## config.mk

```make
export PLATFORM = ihp-sg13g2
export DESIGN_NAME = me_access_unit
export DESIGN_NICKNAME = d
export VERILOG_FILES = /design/src/rtl/me_access_unit.sv
export SDC_FILE = /design/constraint.sdc
export NUM_CORES = 1
export LEC_CHECK = 0
export BUFFER_PORTS_ARGS = -buffer_cell sg13g2_buf_2
export CAP_MARGIN = 5
export CORE_MARGIN = 24
export CORE_UTILIZATION = 40
export DETAILED_ROUTE_END_ITERATION = 12
export PLACE_DENSITY = 0.68
export SYNTH_ARGS = -nofsm -noshare
export SYNTH_HDL_FRONTEND = slang
export SYNTH_SLANG_ARGS = --single-unit
```

## constraint.sdc

```tcl
create_clock -name clk -period 1.1 [get_ports clk]
set_input_delay 0.165 -clock clk [delete_from_list [all_inputs] [get_ports clk]]
set_output_delay 0.165 -clock clk [all_outputs]
set_load 0.1 [all_outputs]
```

## src/rtl/me_access_unit.sv

```systemverilog
// me_access_unit: memory-access stage between the control unit and the data bus.
// Accepts one request per handshake, runs one word-wide bus transaction with
// byte enables, wait states and a timeout, and returns load data plus an error flag.
// Optional feature macro: ME_MISALIGN_TRAP_EN (trap misaligned half/word accesses).
module me_access_unit #(
  parameter logic [7:0] BUS_TIMEOUT = 8'd255
) (
  input  logic        clk,
  input  logic        rst,
  input  logic        cu_req_valid,
  output logic        cu_req_ready,
  input  logic [31:0] cu_req_addrin,
  input  logic [31:0] cu_req_datain,
  input  logic [2:0]  cu_req_mask,
  input  logic [1:0]  cu_req_req,
  output logic        cu_rsp_valid,
  input  logic        cu_rsp_ready,
  output logic [31:0] cu_rsp_loadeddata,
  output logic        cu_rsp_err,
  output logic        bus_req,
  output logic        bus_we,
  output logic [31:0] bus_addr,
  output logic [3:0]  bus_be,
  output logic [31:0] bus_wdata,
  input  logic        bus_ack,
  input  logic [31:0] bus_rdata
);

  typedef enum logic [1:0] {S_IDLE, S_BUS, S_RESP} state_t;

  localparam logic [2:0] MT_B  = 3'd0;
  localparam logic [2:0] MT_BU = 3'd1;
  localparam logic [2:0] MT_H  = 3'd2;
  localparam logic [2:0] MT_HU = 3'd3;
  localparam logic [2:0] MT_W  = 3'd4;
  localparam logic [1:0] ME_RD = 2'd0;
  localparam logic [1:0] ME_WR = 2'd1;

  state_t      state_q, state_d;
  logic        busReq_q, busReq_d;
  logic        busWe_q, busWe_d;
  logic [31:0] busAddr_q, busAddr_d;
  logic [3:0]  busBe_q, busBe_d;
  logic [31:0] busWdata_q, busWdata_d;
  logic        rspValid_q, rspValid_d;
  logic [31:0] rspData_q, rspData_d;
  logic        rspErr_q, rspErr_d;
  logic [2:0]  mask_q, mask_d;
  logic [1:0]  offset_q, offset_d;
  logic [7:0]  count_q, count_d;

  logic [3:0]  reqBe;
  logic [31:0] reqWdata;
  logic        reqMisaligned;
  logic        reqIllegalMask;
  logic        reqIsAccess;
  logic [7:0]  byteLane;
  logic [15:0] halfLane;
  logic [31:0] loadData;
  logic        timeoutHit;

  // Decode the incoming request into byte enables, replicated store data and error checks.
  always_comb begin
    reqBe          = 4'b1111;
    reqWdata       = cu_req_datain;
    reqMisaligned  = 1'b0;
    reqIllegalMask = (cu_req_mask > MT_W);
    reqIsAccess    = (cu_req_req == ME_RD) || (cu_req_req == ME_WR);
    case (cu_req_mask)
      MT_B, MT_BU: begin
        reqBe    = 4'b0001 << cu_req_addrin[1:0];
        reqWdata = {4{cu_req_datain[7:0]}};
      end
      MT_H, MT_HU: begin
        reqBe    = cu_req_addrin[1] ? 4'b1100 : 4'b0011;
        reqWdata = {2{cu_req_datain[15:0]}};
      end
      default: begin
        reqBe    = 4'b1111;
        reqWdata = cu_req_datain;
      end
    endcase
`ifdef ME_MISALIGN_TRAP_EN
    if (((cu_req_mask == MT_H) || (cu_req_mask == MT_HU)) && cu_req_addrin[0])
      reqMisaligned = 1'b1;
    if ((cu_req_mask == MT_W) && (cu_req_addrin[1:0] != 2'b00))
      reqMisaligned = 1'b1;
`else
    reqMisaligned = 1'b0;
`endif
  end

  // Pick the addressed lane out of the read word and extend it according to the latched mask.
  always_comb begin
    byteLane = bus_rdata[{offset_q, 3'b000} +: 8];
    halfLane = bus_rdata[{offset_q[1], 4'b0000} +: 16];
    case (mask_q)
      MT_B:    loadData = {{24{byteLane[7]}}, byteLane};
      MT_BU:   loadData = {24'd0, byteLane};
      MT_H:    loadData = {{16{halfLane[15]}}, halfLane};
      MT_HU:   loadData = {16'd0, halfLane};
      default: loadData = bus_rdata;
    endcase
    timeoutHit = (BUS_TIMEOUT != 8'd0) &&
                 (({1'b0, count_q} + 9'd1) == {1'b0, BUS_TIMEOUT});
  end

  // Next-state and next-output logic for the IDLE -> BUS -> RESP sequence.
  always_comb begin
    state_d    = state_q;
    busReq_d   = busReq_q;
    busWe_d    = busWe_q;
    busAddr_d  = busAddr_q;
    busBe_d    = busBe_q;
    busWdata_d = busWdata_q;
    rspValid_d = rspValid_q;
    rspData_d  = rspData_q;
    rspErr_d   = rspErr_q;
    mask_d     = mask_q;
    offset_d   = offset_q;
    count_d    = count_q;
    case (state_q)
      S_IDLE: begin
        if (cu_req_valid) begin
          mask_d    = cu_req_mask;
          offset_d  = cu_req_addrin[1:0];
          rspData_d = 32'd0;
          rspErr_d  = 1'b0;
          if (!reqIsAccess) begin
            state_d    = S_RESP;
            rspValid_d = 1'b1;
          end else if (reqIllegalMask || reqMisaligned) begin
            state_d    = S_RESP;
            rspValid_d = 1'b1;
            rspErr_d   = 1'b1;
          end else begin
            state_d    = S_BUS;
            busReq_d   = 1'b1;
            busWe_d    = (cu_req_req == ME_WR);
            busAddr_d  = {cu_req_addrin[31:2], 2'b00};
            busBe_d    = reqBe;
            busWdata_d = (cu_req_req == ME_WR) ? reqWdata : 32'd0;
            count_d    = 8'd0;
          end
        end
      end
      S_BUS: begin
        if (bus_ack) begin
          state_d    = S_RESP;
          busReq_d   = 1'b0;
          rspValid_d = 1'b1;
          rspData_d  = busWe_q ? 32'd0 : loadData;
          rspErr_d   = 1'b0;
        end else if (timeoutHit) begin
          state_d    = S_RESP;
          busReq_d   = 1'b0;
          rspValid_d = 1'b1;
          rspData_d  = 32'd0;
          rspErr_d   = 1'b1;
        end else begin
          count_d = count_q + 8'd1;
        end
      end
      S_RESP: begin
        if (cu_rsp_ready) begin
          state_d    = S_IDLE;
          rspValid_d = 1'b0;
        end
      end
      default: state_d = S_IDLE;
    endcase
  end

  // State and output registers; synchronous reset drops any in-flight transaction.
  always_ff @(posedge clk) begin
    if (rst) begin
      state_q    <= S_IDLE;
      busReq_q   <= 1'b0;
      busWe_q    <= 1'b0;
      busAddr_q  <= 32'd0;
      busBe_q    <= 4'd0;
      busWdata_q <= 32'd0;
      rspValid_q <= 1'b0;
      rspData_q  <= 32'd0;
      rspErr_q   <= 1'b0;
      mask_q     <= 3'd0;
      offset_q   <= 2'd0;
      count_q    <= 8'd0;
    end else begin
      state_q    <= state_d;
      busReq_q   <= busReq_d;
      busWe_q    <= busWe_d;
      busAddr_q  <= busAddr_d;
      busBe_q    <= busBe_d;
      busWdata_q <= busWdata_d;
      rspValid_q <= rspValid_d;
      rspData_q  <= rspData_d;
      rspErr_q   <= rspErr_d;
      mask_q     <= mask_d;
      offset_q   <= offset_d;
      count_q    <= count_d;
    end
  end

  assign cu_req_ready      = (state_q == S_IDLE);
  assign cu_rsp_valid      = rspValid_q;
  assign cu_rsp_loadeddata = rspData_q;
  assign cu_rsp_err        = rspErr_q;
  assign bus_req           = busReq_q;
  assign bus_we            = busWe_q;
  assign bus_addr          = busAddr_q;
  assign bus_be            = busBe_q;
  assign bus_wdata         = busWdata_q;

endmodule

```

==> summary.md <==
| Metric | Value |
|---|---|
| Outcome | `finished with violations` |
| Failing checks | `max-fanout violations, negative setup slack` |
| XOR/XNOR share of the synthesized area | `0%` |
| Average size of a mapped cell | `15.6 um^2` |
| Largest net degree at the start of global routing | `17` |
| Req. time, crit path | `1350 ps` |
| Final Cycle Share | `115%` |
| Sw Share | `21.4%` |
| Slew HR | `90.0%` |
| Final setup viols | `106` |
| Final worst slack | `-169 ps` |
| DRC | `0` |
| Worst-path maximum fanout | `8` |
| WL/cell | `26.7 um` |
| Grt ovf | `0` |
| Fill cells | `1264` |
| Wire length on Metal2 | `18000 um` |
| Ys flop type | `dfrbpq_1` |
| WL Metal4 | `1770 um` |
| Critical Path Max Stage Delay | `210 ps` |
| Setup Skew | `4.62 ps` |
| Die Area | `0.0463 mm^2` |
| Final instance area | `0.0184 mm^2` |
| Internal power | `11200 uW` |
| N_diodes | `0` |
| Crit end category | `flop` |
| Top sig layer | `Metal4` |
| Period minus WS final | `1270 ps` |
| Mapped Area | `0.0112 mm^2` |
| Peak supply drop | `34000 uV` |
| IO Port Bufs | `208` |
| Final hold violation count | `0` |
| Most frequent cells in the layout | `buf_2, tiehi, dfrbpq_1, buf_1, nand2_1` |
| CTS tree | `built` |
| Most common cell after layout, fill and taps aside | `buf_2` |
| First-pass GRT wire length | `47400 um` |
| Synth top area share | `51.3%` |
| Yosys cell types | `29` |
| Cell taking the most area after synthesis | `dfrbpq_1` |
| Core area | `0.0272 mm^2` |
| Cts bufs inserted | `49` |
| Largest family of logic cells by synthesized area | `simple AND/OR/NAND/NOR gates` |
| Rows | `43` |
| Tap cells | `0` |
| CTS H-Tree Depth | `5` |
| Max-slew violations | `0` |
| Worst-skew pair later-pin latency | `370 ps` |
| Placed Instances | `1120` |
| Post-layout util | `67.8%` |
| Hpwl dp | `24800 um` |
| Fin cells | `1250` |
| WL Metal3 | `13700 um` |
| Hold WS | `11.8 ps` |
| Placed Area | `0.0148 mm^2` |
| Critical path arrival | `1520 ps` |
| Die width | `215 um` |
| Chip height | `215 um` |
| Share of layout cells above drive strength 1 | `34.6%` |
| Detailed Routing Iterations Pass 1 | `5` |
| # IOs | `211` |
| Worst Tran Pin Value | `251 ps` |
| Vias per cell | `5.44` |
| Switching Power | `3050 uW` |
| Mux share of post-synthesis cell area | `3.74%` |
| Startpoint Class | `flop` |
| Compound-Gate Fraction of Synth Area | `19.1%` |
| Seq pwr share | `42.6%` |
| Hold Crit Class | `in -> reg` |
| Cells on Worst Hold Path | `3` |
| CP cell instances | `nor2b_1, nand4_1, a221oi_1, buf_1, nor2_2, buf_4, a21o_1` |
| Fmax | `788 MHz` |
| #FFs+latches synth | `117` |
| Pwr Density | `772 mW/mm^2` |
| Area growth syn-to-layout | `64.8%` |
| Routed wire length | `33400 um` |
| Ys Warns | `1` |
| Critical Path Slowest Stage Cell | `a221oi_1` |
| Sequential area share after synthesis | `51.3%` |
| Total power | `14200 uW` |
| Starting density of the core | `41.1%` |
| Cells after Synth | `717` |
| Gp weighted congestion | `0.580` |
| Routed vias | `6805` |
| RSZ-0062 raised after global routing | `true` |
| Clock group share of total power | `42.5%` |
| Initial DRC count | `405` |
| Reg clk slew, reported paths | `20 ps` |
| Gr usage total | `9.19%` |
| DRT antenna net count | `0` |
| Initial antenna violation count | `0` |
| Num Clock Sinks | `117` |
| Main area contributors after synthesis | `dfrbpq_1, a21oi_1, nand2_1` |
| CTS Buffer Depth | `3` |
| Pleak | `0.719 uW` |
| Root Buffer | `buf_8` |
| Pins over their fanout limit | `1` |
| R2r worst-path depth | `7` |
| Worst setup path category | `reg -> reg` |
| Simple-gate share of the synthesized area | `20.1%` |
| Logic gate share of total power | `14.9%` |
| Vias in the first global route | `6821` |
| MaxCap Viol Count | `0` |
| Final #Nets | `1347` |
==> worst paths after layout <==
| check | from | slack, ps | endpoint |
|---|---|---|---|
| min reg2reg | bus_req | 280 | bus_req |
| max reg2reg | count_q[1] | -170 | cu_rsp_loadeddata[29] |
| max | count_q[1] | -170 | cu_rsp_loadeddata[29] |
| min | cu_req_addrin[0] | 10 | offset_q[0] |
==> flip-flops by register name, indices dropped and copies added (netlist names) <==
name               cells
count_q                8
offset_q               2
bus_we                 1
bus_addr              30
cu_rsp_err             1
cu_rsp_valid           1
bus_req                1
mask_q                 3
bus_be                 4
bus_wdata             32
state_q                2
cu_rsp_loadeddata     32
==> logic make-up (layout without fill, tap and decap cells) <==
group / Yosys count / in the layout
compound gates: 218 / 218
buf+inv: 83 / 499
flops: 117 / 117
mux: 23 / 23
other cells: 2 / 119
simple gates: 274 / 274
==> worst max-delay path, delay by kind of cell, from the launching register on <==
family / cells / cell delay, ps
simple gates: 3 / 390
compound gates: 2 / 330
buf+inv: 2 / 230
flops: 1 / 190
==> final cells by class <==
class                      instances  area [um^2]  area share, %
timing repair buffer             419         4920           26.7
multi-input combinational        515         5220           28.4
sequential                       117         5740           31.2
clock buffer                      49         1500           8.17
inverter                          20          109          0.591
clock inverter                    11         59.9          0.325
tie                              119          864           4.69
==> cells in the mapped netlist, types with 5 or more instances <==
library cell / instances
nand2_1: 150
and2_1: 8
inv_1: 20
buf_4: 5
a21oi_1: 124
o21ai_1: 48
a22oi_1: 15
nand2b_1: 13
buf_1: 42
nand3_1: 46
nor2_1: 15
nor2b_1: 15
nor3_1: 8
buf_2: 16
a21o_1: 24
mux2_1: 23
dfrbpq_1: 117
a221oi_1: 6
nand4_1: 5
==> repair_timing <==
action                                  4_1_cts  5_1_grt
setup buffers                                14       25
pin swaps                                    46       61
endpoints found under the setup margin       77      108
hold buffers                                 36        0
cloned                                        0        0
endpoints found under the hold margin        39        0
gates resized for setup                      56      125
==> power by group through the flow <==
stage               logic [uW]  registers [uW]  clock network, uW
floorplan                  638            6550                  0
CTS                       1890            6050               6090
finish                    2120            6060               6040
global route              2240            6070               6340
global placement          1670            6090                  0
detailed placement        1680            6090                  0
==> through the flow <==
step | TNS [ps] | setup slack [ps]
after floorplan | -52.6 | -6.29
after global placement | -5010 | -98.6
after detailed placement | -7240 | -155
after CTS | -4500 | -135
after global routing | -15830 | -250
final | -7860 | -169
==> routing by layer <==
layer | vias up | GRT usage, %
Metal1 | 3514 | -
Metal2 | 3072 | 23.6
Metal3 | 219 | 13.8
Metal4 | 0 | 0.435
Metal5 | - | 0
No activity file was read; power rests on OpenSTA's default activity.
